<file path="src/rtl/output_collector.sv">
// Collects streamed result samples into a small write queue and drains them to external memory.
// Optional running checksum of accepted samples: define OUTPUT_COLLECTOR_CHECKSUM_EN.
module output_collector #(
  parameter int IO_DATA_WIDTH      = 16,
  parameter int EXT_MEM_HEIGHT     = 1 << 20,
  parameter int EXT_MEM_WIDTH      = 32,
  parameter int FEATURE_MAP_WIDTH  = 1024,
  parameter int FEATURE_MAP_HEIGHT = 1024,
  parameter int OUTPUT_NB_CHANNELS = 64,
  parameter int FIFO_DEPTH         = 4,
  parameter int BASE_ADDR          = 0,
  localparam int AW    = $clog2(EXT_MEM_HEIGHT),
  localparam int XW    = (FEATURE_MAP_WIDTH > 1) ? $clog2(FEATURE_MAP_WIDTH) : 1,
  localparam int YW    = (FEATURE_MAP_HEIGHT > 1) ? $clog2(FEATURE_MAP_HEIGHT) : 1,
  localparam int CHW   = (OUTPUT_NB_CHANNELS > 1) ? $clog2(OUTPUT_NB_CHANNELS) : 1,
  localparam int TOTAL = FEATURE_MAP_WIDTH * FEATURE_MAP_HEIGHT * OUTPUT_NB_CHANNELS,
  localparam int CW    = $clog2(TOTAL + 1)
) (
  input  logic                            clk,
  input  logic                            arst_n_in,
  input  logic                            start,
  input  logic signed [IO_DATA_WIDTH-1:0] out,
  input  logic                            output_valid,
  input  logic [XW-1:0]                   output_x,
  input  logic [YW-1:0]                   output_y,
  input  logic [CHW-1:0]                  output_ch,
  input  logic                            mem_grant,
  output logic [AW-1:0]                   mem_write_addr,
  output logic [EXT_MEM_WIDTH-1:0]        mem_din,
  output logic                            mem_write_en,
  output logic                            running,
  output logic                            done,
  output logic                            overflow,
  output logic [CW-1:0]                   count,
  output logic [31:0]                     checksum
);

  localparam int IW = $clog2(FIFO_DEPTH);
  localparam int PW = IW + 1;
  localparam int EW = AW + EXT_MEM_WIDTH;

  typedef enum logic [1:0] {IDLE, COLLECT, DRAIN, DONE} state_t;

  state_t              state_q, state_d;
  logic [EW-1:0]       fifo_q [FIFO_DEPTH];
  logic [EW-1:0]       fifo_d [FIFO_DEPTH];
  logic [PW-1:0]       wr_ptr_q, wr_ptr_d, rd_ptr_q, rd_ptr_d;
  logic [CW-1:0]       count_q, count_d;
  logic                overflow_q, overflow_d;
  logic                fifo_empty, fifo_full;
  logic                arm, push, pop, drop;
  logic [AW-1:0]       sample_addr;
  logic [EXT_MEM_WIDTH-1:0] sample_data;
  logic [EW-1:0]       fifo_head;

  assign fifo_empty = (wr_ptr_q == rd_ptr_q);
  assign fifo_full  = (wr_ptr_q[PW-1] != rd_ptr_q[PW-1]) &&
                      (wr_ptr_q[IW-1:0] == rd_ptr_q[IW-1:0]);

  assign arm  = start && ((state_q == IDLE) || (state_q == DONE));
  assign pop  = !fifo_empty && mem_grant;
  // A full queue still accepts a sample when the head leaves in the same cycle.
  assign push = (state_q == COLLECT) && output_valid && (!fifo_full || pop);
  assign drop = (state_q == COLLECT) && output_valid && !push;

  // Channel-innermost addressing; arithmetic wraps naturally at AW bits.
  assign sample_addr = AW'(BASE_ADDR)
                     + ((AW'(output_y) * AW'(FEATURE_MAP_WIDTH) + AW'(output_x))
                        * AW'(OUTPUT_NB_CHANNELS))
                     + AW'(output_ch);
  assign sample_data = EXT_MEM_WIDTH'(out);

  always_comb begin
    fifo_d   = fifo_q;
    wr_ptr_d = wr_ptr_q;
    rd_ptr_d = rd_ptr_q;
    if (push) begin
      fifo_d[wr_ptr_q[IW-1:0]] = {sample_addr, sample_data};
      wr_ptr_d = wr_ptr_q + 1'b1;
    end
    if (pop) begin
      rd_ptr_d = rd_ptr_q + 1'b1;
    end
  end

  // DRAIN finishes as soon as the last entry leaves, so done follows the final write directly.
  always_comb begin
    state_d = state_q;
    case (state_q)
      IDLE, DONE: if (arm) state_d = COLLECT;
      COLLECT:    if (push && (count_q == CW'(TOTAL - 1))) state_d = DRAIN;
      DRAIN:      if (wr_ptr_d == rd_ptr_d) state_d = DONE;
      default:    state_d = IDLE;
    endcase
  end

  always_comb begin
    count_d    = count_q;
    overflow_d = overflow_q;
    if (arm) begin
      count_d    = '0;
      overflow_d = 1'b0;
    end else begin
      if (push) count_d    = count_q + 1'b1;
      if (drop) overflow_d = 1'b1;
    end
  end

  always_ff @(posedge clk or negedge arst_n_in) begin
    if (!arst_n_in) begin
      state_q    <= IDLE;
      wr_ptr_q   <= '0;
      rd_ptr_q   <= '0;
      count_q    <= '0;
      overflow_q <= 1'b0;
    end else begin
      state_q    <= state_d;
      wr_ptr_q   <= wr_ptr_d;
      rd_ptr_q   <= rd_ptr_d;
      count_q    <= count_d;
      overflow_q <= overflow_d;
    end
  end

  always_ff @(posedge clk) begin
    fifo_q <= fifo_d;
  end

`ifdef OUTPUT_COLLECTOR_CHECKSUM_EN
  logic [31:0] checksum_q, checksum_d;

  always_comb begin
    checksum_d = checksum_q;
    if (arm) begin
      checksum_d = '0;
    end else if (push) begin
      checksum_d = checksum_q + 32'(out);
    end
  end

  always_ff @(posedge clk or negedge arst_n_in) begin
    if (!arst_n_in) begin
      checksum_q <= '0;
    end else begin
      checksum_q <= checksum_d;
    end
  end

  assign checksum = checksum_q;
`else
  assign checksum = '0;
`endif

  // Queue storage is not reset, so the head is masked while the queue is empty.
  assign fifo_head      = fifo_q[rd_ptr_q[IW-1:0]];
  assign mem_write_en   = pop;
  assign mem_write_addr = fifo_empty ? '0 : fifo_head[EW-1:EXT_MEM_WIDTH];
  assign mem_din        = fifo_empty ? '0 : fifo_head[EXT_MEM_WIDTH-1:0];
  assign running        = (state_q == COLLECT) || (state_q == DRAIN);
  assign done           = (state_q == DONE);
  assign overflow       = overflow_q;
  assign count          = count_q;

endmodule

</file>
<file path="config.mk">
export PLATFORM = ihp-sg13g2
export DESIGN_NAME = output_collector
export DESIGN_NICKNAME = d
export VERILOG_FILES = /design/src/rtl/output_collector.sv
export SDC_FILE = /design/constraint.sdc
export NUM_CORES = 1
export LEC_CHECK = 0
export ABC_AREA = 1
export BUFFER_PORTS_ARGS = -buffer_cell sg13g2_buf_2
export CAP_MARGIN = 20
export CORE_UTILIZATION = 45
export CTS_CLUSTER_SIZE = 8
export DETAILED_ROUTE_END_ITERATION = 7
export GPL_ROUTABILITY_DRIVEN = 0
export PLACE_DENSITY = 0.67
export SYNTH_ARGS = -nofsm -noshare
export SYNTH_HDL_FRONTEND = slang
export SYNTH_SLANG_ARGS = --single-unit
</file>
<file path="constraint.sdc">
create_clock -name clk -period 1.65 [get_ports clk]
set_input_delay 0.165 -clock clk [delete_from_list [all_inputs] [get_ports clk]]
set_output_delay 0.165 -clock clk [all_outputs]
set_load 0.02 [all_outputs]
</file>
=== Word-level counts from Yosys, hierarchy flattened ===
Index checks and enable logic that the tools add are counted.

* Flip-flop bits (word level): 244
* Bits of input ports: 47
* Output and inout port bits: 115
* Logic and storage cells: 67

* Add/subtract/negate cells: 5
* Order comparisons: 3
* Equal/unequal tests: 11
* Mux-type cells: 18
* Bitwise operators: 2
* Reduce and logical (&&, ||, !) cells: 19

{| class="wikitable"
|+ Operator list
! operator !! number
|-
| 208-bit bitwise mux || 1
|-
| 52-bit 2-to-1 mux || 3
|-
| 52-bit binary-select mux with 2-bit select || 1
|-
| 52-bit demux with 2-bit select || 1
|-
| 27-bit 2-to-1 mux || 2
|-
| 32-bit 2-to-1 mux || 1
|-
| 27-bit by 1-bit adder with 27-bit output, second input constant || 1
|-
| 27-bit by 26-bit equality test with 1-bit output, second input constant || 1
|-
| 20-bit by 6-bit adder with 20-bit output || 1
|-
| 20-bit 2-to-1 mux || 1
|-
| 14-bit by 10-bit adder with 14-bit output || 1
|-
| 1-bit logical AND || 8
|-
| 3-bit by 1-bit adder with 3-bit output, second input constant || 2
|-
| 3-bit equality test || 2
|-
| 3-bit >= comparator, second input constant || 2
|-
| 2-bit 2-to-1 mux || 3
|-
| 3-bit 2-to-1 mux || 2
|-
| 2-bit inverter with 3-bit output || 2
|-
| 2-bit one-hot mux with 3 select lines || 1
|-
| 2-bit equality test, second input constant || 2
|-
| 2-bit inequality test, second input constant || 2
|-
| 2-bit nonzero test || 2
|-
| 1-bit logical NOT || 3
|-
| 1-bit logical OR || 3
|-
| 9 further kinds || 10
|}

=== Depth between registers and ports, before layout ===
Gate-level depths: netlist of the first run.

* Word-level depth: 9
* Depth in mapped cells: 17
* Depth with buffers taken out: 16

=== Worst setup path after synthesis of the first run ===
No wires, ideal clock.

* Path type: register -> output
* Start: register rd_ptr_q[0]
* End: output mem_din[16]
* Data arrival time: 1364 ps
* Data required time: 1485 ps
* Path slack: 121 ps
* Stages on the path, launching flop included: 9
* Path buffers: 5
* Cells stage by stage: dfrbpq_1 > buf_4 > buf_1 > buf_1 > buf_1 > a21oi_1 > a21oi_1 > nor2_1 > buf_1

* Longest elaborated chain between the ends: 5
* Elaborated cells on any way between the ends: 6
* Those cells by class: eq/ne: 1; mux: 4; bitwise: 1

{| class="wikitable"
|+ RTL lines
! element !! line !! source
|-
| start, declared || 47 || <nowiki>logic [PW-1:0] wr_ptr_q, wr_ptr_d, rd_ptr_q, rd_ptr_d;</nowiki>
|-
| start signal, assigned || 119 || <nowiki>rd_ptr_q <= rd_ptr_d;</nowiki>
|-
| 2-bit inverter with 3-bit output (not written as such) || 155 || <nowiki>assign fifo_head = fifo_q[rd_ptr_q[IW-1:0]];</nowiki>
|-
| 52-bit binary-select mux with 2-bit select || 155 ||
|-
| 52-bit 2-to-1 mux (not written as such) (2 in a row) || 155 ||
|-
| 32-bit 2-to-1 mux * || 158 || <nowiki>assign mem_din = fifo_empty ? '0 : fifo_head[EXT_MEM_WIDTH-1:0];</nowiki>
|-
| end, declared || 29 || <nowiki>output logic [EXT_MEM_WIDTH-1:0] mem_din,</nowiki>
|}

Mark *: on every way between the ends. The rest lies on a longest branch, timed or not. The select of a mux whose other input is x is not followed.

=== Final worst setup path of the first run ===
* Start: register rd_ptr_q[0]
* End: output mem_din[3]

The elaborated chain is that of the path after synthesis.

==> impl_results.md, run 1 <==
- Area fraction in compound gates after synthesis: approximately 15%
- Tcrit/Tclk final: a little over nine tenths
- PD cells: just under 1000 nW/um2
- Initial antenna violation count: 0
- Vias after detailed routing: roughly 7200
- CP max stage cell: dfrbpq_2
- Crit Path Max Fanout: 8
- DRC errors left: 0
- DP HPWL: between 20 and 25 mm
- Largest net degree at the start of global routing: 17
- Post-synthesis mux area share: under 10%
- I/O pin cnt: about 160
- # setup viols final: 0
- Worst-skew pair later-pin latency: 0.37 ns
- Sink Count: 180
- Grt ovf: 0
- Initial drt markers: roughly 290
- Syn. warnings: 1
- Largest cells by area after synthesis: dfrbpq_1 (55%), o21ai_1 (10%), nand2_1 (8.7%)
- Yosys top cell area share: around 55%
- Maximum vdd drop: roughly 0.022 V
- Post-synthesis xor/xnor area fraction: less than 1%
- Fmax: 634.6 MHz
- Nets: roughly 1400
- CP arrival: ~1.4 ns
- H-tree levels: 5
- Area Overhead vs Synth: 25.73%
- Avg Cell Area, Syn: 15.39 um2
- Fill count: a little under 2000
- Worst Setup End Kind: output pin
- Die area: 50410 um2
- Worst-margin pin slew: between 0.2 and 0.3 ns
- Post-DP Area: 18490 um2
- Cell taking the most area after synthesis: dfrbpq_1
- Synth Flop Type: dfrbpq_1
- Worst path max stage delay: between 0.2 and 0.25 ns
- Crit-path cells: buf_2, buf_4, buf_4, mux2_1, a21oi_1, nor2_1, buf_2
- Count leader, synth: nand2_1
- Tapcells: 0
- CP top delay family: buffers and inverters
- CP Class: register to output pin
- I/O Buffers: 123
- Max_slew headroom: between 80% and 90%
- Wire length on Metal3: around 13 mm
- Post-route cell area: just over 20000 um2
- Routed WL: approximately 30 mm
- Synth unique cells: 32
- RSZ-0062 raised after global routing: true
- Antenna cell count: 0
- MaxCap Viol Count: 0
- Post-Syn Area: approximately 16000 um2
- Failing checks: max-fanout violations
- Slew Limit Fails: 0
- Min-Delay Path Class: input port to register
- Synth Instances: between 1000 and 1500
- Fin. Hold Viols: 0
- Root Buffer Master: buf_8
- Status: finished, violations left
- GRT Total Usage: ~7.9%
- DRT Pass-1 Iters: 6
- Clock Pin Slew Worst Setup and Hold Paths: 0.03 ns
- Largest family of logic cells by synthesized area: simple AND/OR/NAND/NOR gates
- Wl on Metal2: 16.73 mm
- Share of post-route cells with drive strength above 1: 17.10%
- Simple-gate share of the synthesized area: 15.96%
- Hold WS: 0.03200 ns
- Vias in the first global route: 7564
- DIE HEIGHT: roughly 220 um
- Flops & latches, synth: 180
- Startpoint Class: register
- DR WL Metal4: roughly 330 um
- Buf+Inv Stages, Crit Path: 4
- TritonCTS clock tree: done
- Worst path required time: ~1.5 ns
- Clock Skew: between 0.007 and 0.008 ns
- Die Span X: about 220 um
- Remaining antenna violation count: 0
- Routed WL per cell: about 21 um
- Core area: around 35000 um2
- Top cell types by occurrence after synthesis: nand2_1 (193), o21ai_1 (185), dfrbpq_1 (180)
- Max-fanout violation count: 1
- Clock Tree Buf Depth: 3
- Sequential element share of the synthesized area: between 50 and 60%
- DR vias/cell: 5.136
- First-pass GRT wire length: roughly 48 mm
- Leak pwr: 1036 nW
- # rows: between 40 and 50
- Min cycle time layout: 1.576 ns
- Initial core utilization: 46.15%
- Inserted Clock Buffers: 49
[registers in the layout, indices dropped and copies added (netlist names)]
register and flops:
fifo_q 144, wr_ptr_q 3, state_q 2, rd_ptr_q 3, count 27, overflow 1
[tightest hold or removal path: cells and delay by family]
family,cells,cell delay [ns]
AOI/OAI and AO/OA,1,0.07
buffers and inverters,2,0.13
[cell families after synthesis]
family	after synthesis
compound gates	273
other cells	2
xor+xnor	8
mux	36
buf+inv	224
simple gates	327
flops	180
[report_power, final]
part           switching, mW  internal [mW]  total [mW]
Clock                   1.40           2.90        4.30
Sequential             0.640           8.36        9.00
Combinational           3.78           2.70        6.48
Total                   5.82           14.0        19.8
[worst paths after layout]
check                           slack, ns  cells after the start          end         from
worst max-delay path                 0.07                      7   mem_din[3]  rd_ptr_q[0]
worst min-delay path                 0.03                      3   fifo_q[90]  output_x[0]
worst max register to register       0.15                      8    fifo_q[2]   state_q[0]
worst min register to register       0.29                      2  fifo_q[158]  fifo_q[158]
max in group asynchronous            0.84                      4    count[26]    arst_n_in
min in group asynchronous            0.40                      2     count[9]    arst_n_in
[cell usage in the layout (no fill, tap or decap), types with 2 or more instances in the layout]
cell type,netlist,routed
dfrbpq_2,0,2
a221oi_1,4,4
nor3_2,2,2
xor2_1,2,2
nand2b_2,2,2
a21oi_1,83,83
tiehi,1,144
dlygate4sd3_1,0,2
buf_4,5,14
buf_8,1,38
buf_16,0,16
nor2b_1,5,5
inv_2,3,4
inv_1,109,120
buf_1,105,68
nor2_1,68,67
nor2b_2,3,3
o21ai_1,185,185
mux2_1,36,36
nand2_2,4,5
xnor2_1,6,6
nor3_1,15,15
nor2_2,6,7
buf_2,1,147
tielo,1,32
and2_1,2,2
nand4_1,8,8
nand3_1,15,15
dfrbpq_1,180,178
nand2_1,193,192
[routing by layer]
metal / global-route usage [%] / share of wire, % / vias up
Metal1: - / - / 4046
Metal2: 19.64 / 55 / 3133
Metal3: 12.80 / 44 / 55
Metal4: 0.09540 / 1.1 / 2
Metal5: 0 / 0.023 / -
[what timing repair did]
item | CTS | global route
pin swaps | 0 | 3
setup buffers | 1 | 3
endpoints found under the hold margin | 2 | 0
endpoints found under the setup margin | 51 | 72
hold buffers | 2 | 0
resized for setup | 28 | 26
[stage by stage]
stage          instances  setup WS, ns  total power, mW  TNS [ns]  utilization, %
2_1_floorplan       1224        0.1206            13.11         0               -
3_3_place_gp        1342        0.1530            15.09         0           52.79
3_5_place_dp        1342        0.1141            15.25         0           52.79
4_1_cts             1406      0.003017            19.72         0           57.59
5_1_grt             1409      -0.05038            20.93   -0.6771           58.02
6_report            1409       0.07419            19.77         0           58.02
[layout make-up]
| type | instances | area [um2] | share of cell area [%] |
|---|---|---|---|
| Timing Repair Buffer | 236 | 2181 | 10.73 |
| Multi-Input combinational cell | 644 | 5857 | 28.82 |
| Inverter | 112 | 616.9 | 3.035 |
| Sequential cell | 180 | 8822 | 43.41 |
| Clock inverter | 12 | 65.32 | 0.3214 |
| Tie cell | 176 | 1277 | 6.285 |
| Clock buffer | 49 | 1504 | 7.401 |
(Power assumes the default switching activity.)
==> inputs of run 2 (changes only) <==
--- a/config.mk
+++ b/config.mk
@@ -8,6 +8,7 @@
 export ABC_AREA = 1
 export BUFFER_PORTS_ARGS = -buffer_cell sg13g2_buf_2
 export CAP_MARGIN = 20
+export CORE_ASPECT_RATIO = 0.6
 export CORE_UTILIZATION = 45
 export CTS_CLUSTER_SIZE = 8
 export DETAILED_ROUTE_END_ITERATION = 7
==> run 2 against run 1 <==
The flow still finishes with violations (max-fanout violations). Setup slack improved by 0.016 ns. Combinational power increased by 27%. Clock skew about the same. Largest power group unchanged.
==> impl_results.md, run 2 (synthesis results as in run 1) <==
- Wire length on Metal3: approximately 15 mm
- Post-route cell area: between 20000 and 25000 um2
- Worst path required time: approximately 1.5 ns
- Most frequent cells in the layout: nand2_1 (189), o21ai_1 (185), dfrbpq_1 (174)
- DRC errors left: 0
- # rows: 38
- Max reg flops: roughly 140
- Crit Path Max Fanout: 8
- PD cells: 1014 nW/um2
- CP arrival: approximately 1.4 ns
- Part of the power in the clock network: around 20%
- Clock Pin Slew Worst Setup and Hold Paths: about 0.030 ns
- Tcrit/Tclk final: between 90% and 100%
- R2R setup slack: roughly 0.14 ns
- Sink Count: 180
- GRT Total Usage: 7.954%
- Wl on Metal2: around 17 mm
- First-pass GRT wire length: roughly 49 mm
- Clock Skew: around 0.0080 ns
- Worst-skew pair later-pin latency: about 0.37 ns
- Tapcells: 0
- H-tree levels: 5
- Worst Hold Path Cells: 3
- Maximum vdd drop: 0.04682 V
- Initial drt markers: 432
- Max_slew headroom: about nine tenths
- Startpoint Class: register
- Util after Layout: 60.51%
- Post-route setup slack: 0.09002 ns
- Placed insts: between 1000 and 1500
- Cell-internal power: about 15 mW
- Slew Limit Fails: 0
- Remaining antenna violation count: 0
- Routed WL per cell: ~22 um
- Largest net degree at the start of global routing: 17
- # setup viols final: 0
- DR vias/cell: between 5 and 6
- Inserted Clock Buffers: 49
- DP HPWL: between 20 and 25 mm
- Min-Delay Path Class: input port to register
- Fmax: roughly 640 MHz
- Sw Pwr: about 6.3 mW
- I/O Buffers: around 120
- Nets: ~1500
- Vias in the first global route: ~7700
- Initial core utilization: between 40% and 50%
- Failing checks: max-fanout violations
- Sw frac: ~29%
- Vias after detailed routing: 7466
- Min cycle time layout: 1.560 ns
- DRT Pass-1 Iters: 5
- Root Buffer Master: buf_8
- Core area: between 30000 and 40000 um2
- I/O pin cnt: 162
- Share of post-route cells with drive strength above 1: 20.67%
- Worst R2R Path Depth: 11
- Post-route insts no fill: 1427
- Antenna cell count: 0
- Leak pwr: 1011 nW
- DIE HEIGHT: between 150 and 200 um
- Tot Pwr: between 20 and 25 mW
- Status: finished, violations left
- Die Span X: 279.7 um
- Commonest non-fill, non-tap cell in the layout: nand2_1
- Combinational Power Share: about two fifths
- Area Overhead vs Synth: 31.37%
- Worst-margin pin slew: around 0.30 ns
- Top Metal Used: Metal5
- MaxCap Viol Count: 0
- Placement Setup Slack: between 0.07 and 0.08 ns
- Max-fanout violation count: 1
- Post-DP Area: roughly 19000 um2
- Routed WL: around 32 mm
- RSZ-0062 raised after global routing: true
- Flop pwr share: between 40% and 50%
- Die area: just over 50000 um2
- Grt ovf: 0
- Top reg by flops: fifo_q
- Worst Setup End Kind: output pin
- CP Class: register to output pin
- TritonCTS clock tree: done
- Fin. Hold Viols: 0
- DR WL Metal4: between 600 and 700 um
- Initial antenna violation count: 0
- Clock Tree Buf Depth: 3
run 2: changes by cell type in the layout (fill, tap and decap cells not counted), sizes merged:
cell,previous run,this run
dlygate4sd3,2,1
buf,283,302
run 2: area by class of cell:
class	instances	area, um2
sequential	180	8829
timing repair buffer	254	2956
inverter	112	622.3
tie	176	1277
clock buffer	49	1504
fill	1868	13860
multi-input combinational	644	5982
clock inverter	12	65.32
run 2: worst max-delay path, cell delays in order (launching register included):
cell and delay [ns]:
dfrbpq_2 0.21, buf_8 0.10, buf_8 0.09, buf_2 0.10, buf_8 0.09, mux2_1 0.16, a21oi_1 0.11, nor2_2 0.08
buf_8 0.09
run 2: timing repair:
item	in CTS	in global routing
setup buffers	5	11
hold buffers	1	0
gates resized for setup	31	114
endpoints found under the setup margin	47	145
pin swaps	1	19
hold endpoints to repair	1	0
run 2: metrics by stage:
step | hold slack [ns] | TNS [ns]
floorplan | 0.2483 | 0
global placement | 0.2773 | 0
detailed placement | 0.2807 | 0
CTS | 0.002763 | -0.03178
global route | 0.005227 | -0.7666
finish | 0.02527 | 0
run 2: worst paths after layout:
| kind | end | from |
|---|---|---|
| setup / recovery | mem_write_addr[10] | rd_ptr_q[0] |
| setup reg to reg | fifo_q[86] | rd_ptr_q[0] |
| max in group asynchronous | count[14] | arst_n_in |
| hold reg to reg | fifo_q[143] | fifo_q[143] |
| min in group asynchronous | count[24] | arst_n_in |
| hold / removal | fifo_q[108] | out[4] |
run 2: layer usage:
| layer | track usage (%) | up-vias |
|---|---|---|
| Metal1 | - | 4077 |
| Metal2 | 18.14 | 3294 |
| Metal3 | 14.00 | 93 |
| Metal4 | 0 | 2 |
| Metal5 | 0 | - |
run 2: power groups by stage:
stage	logic (mW)	clock network, mW	registers (mW)
after floorplan	4.23	0	8.88
after global placement	6.24	0	8.99
after detailed placement	6.36	0	9.03
after CTS	6.56	4.35	8.99
after global routing	9.01	4.55	9.12
final	8.24	4.30	8.99
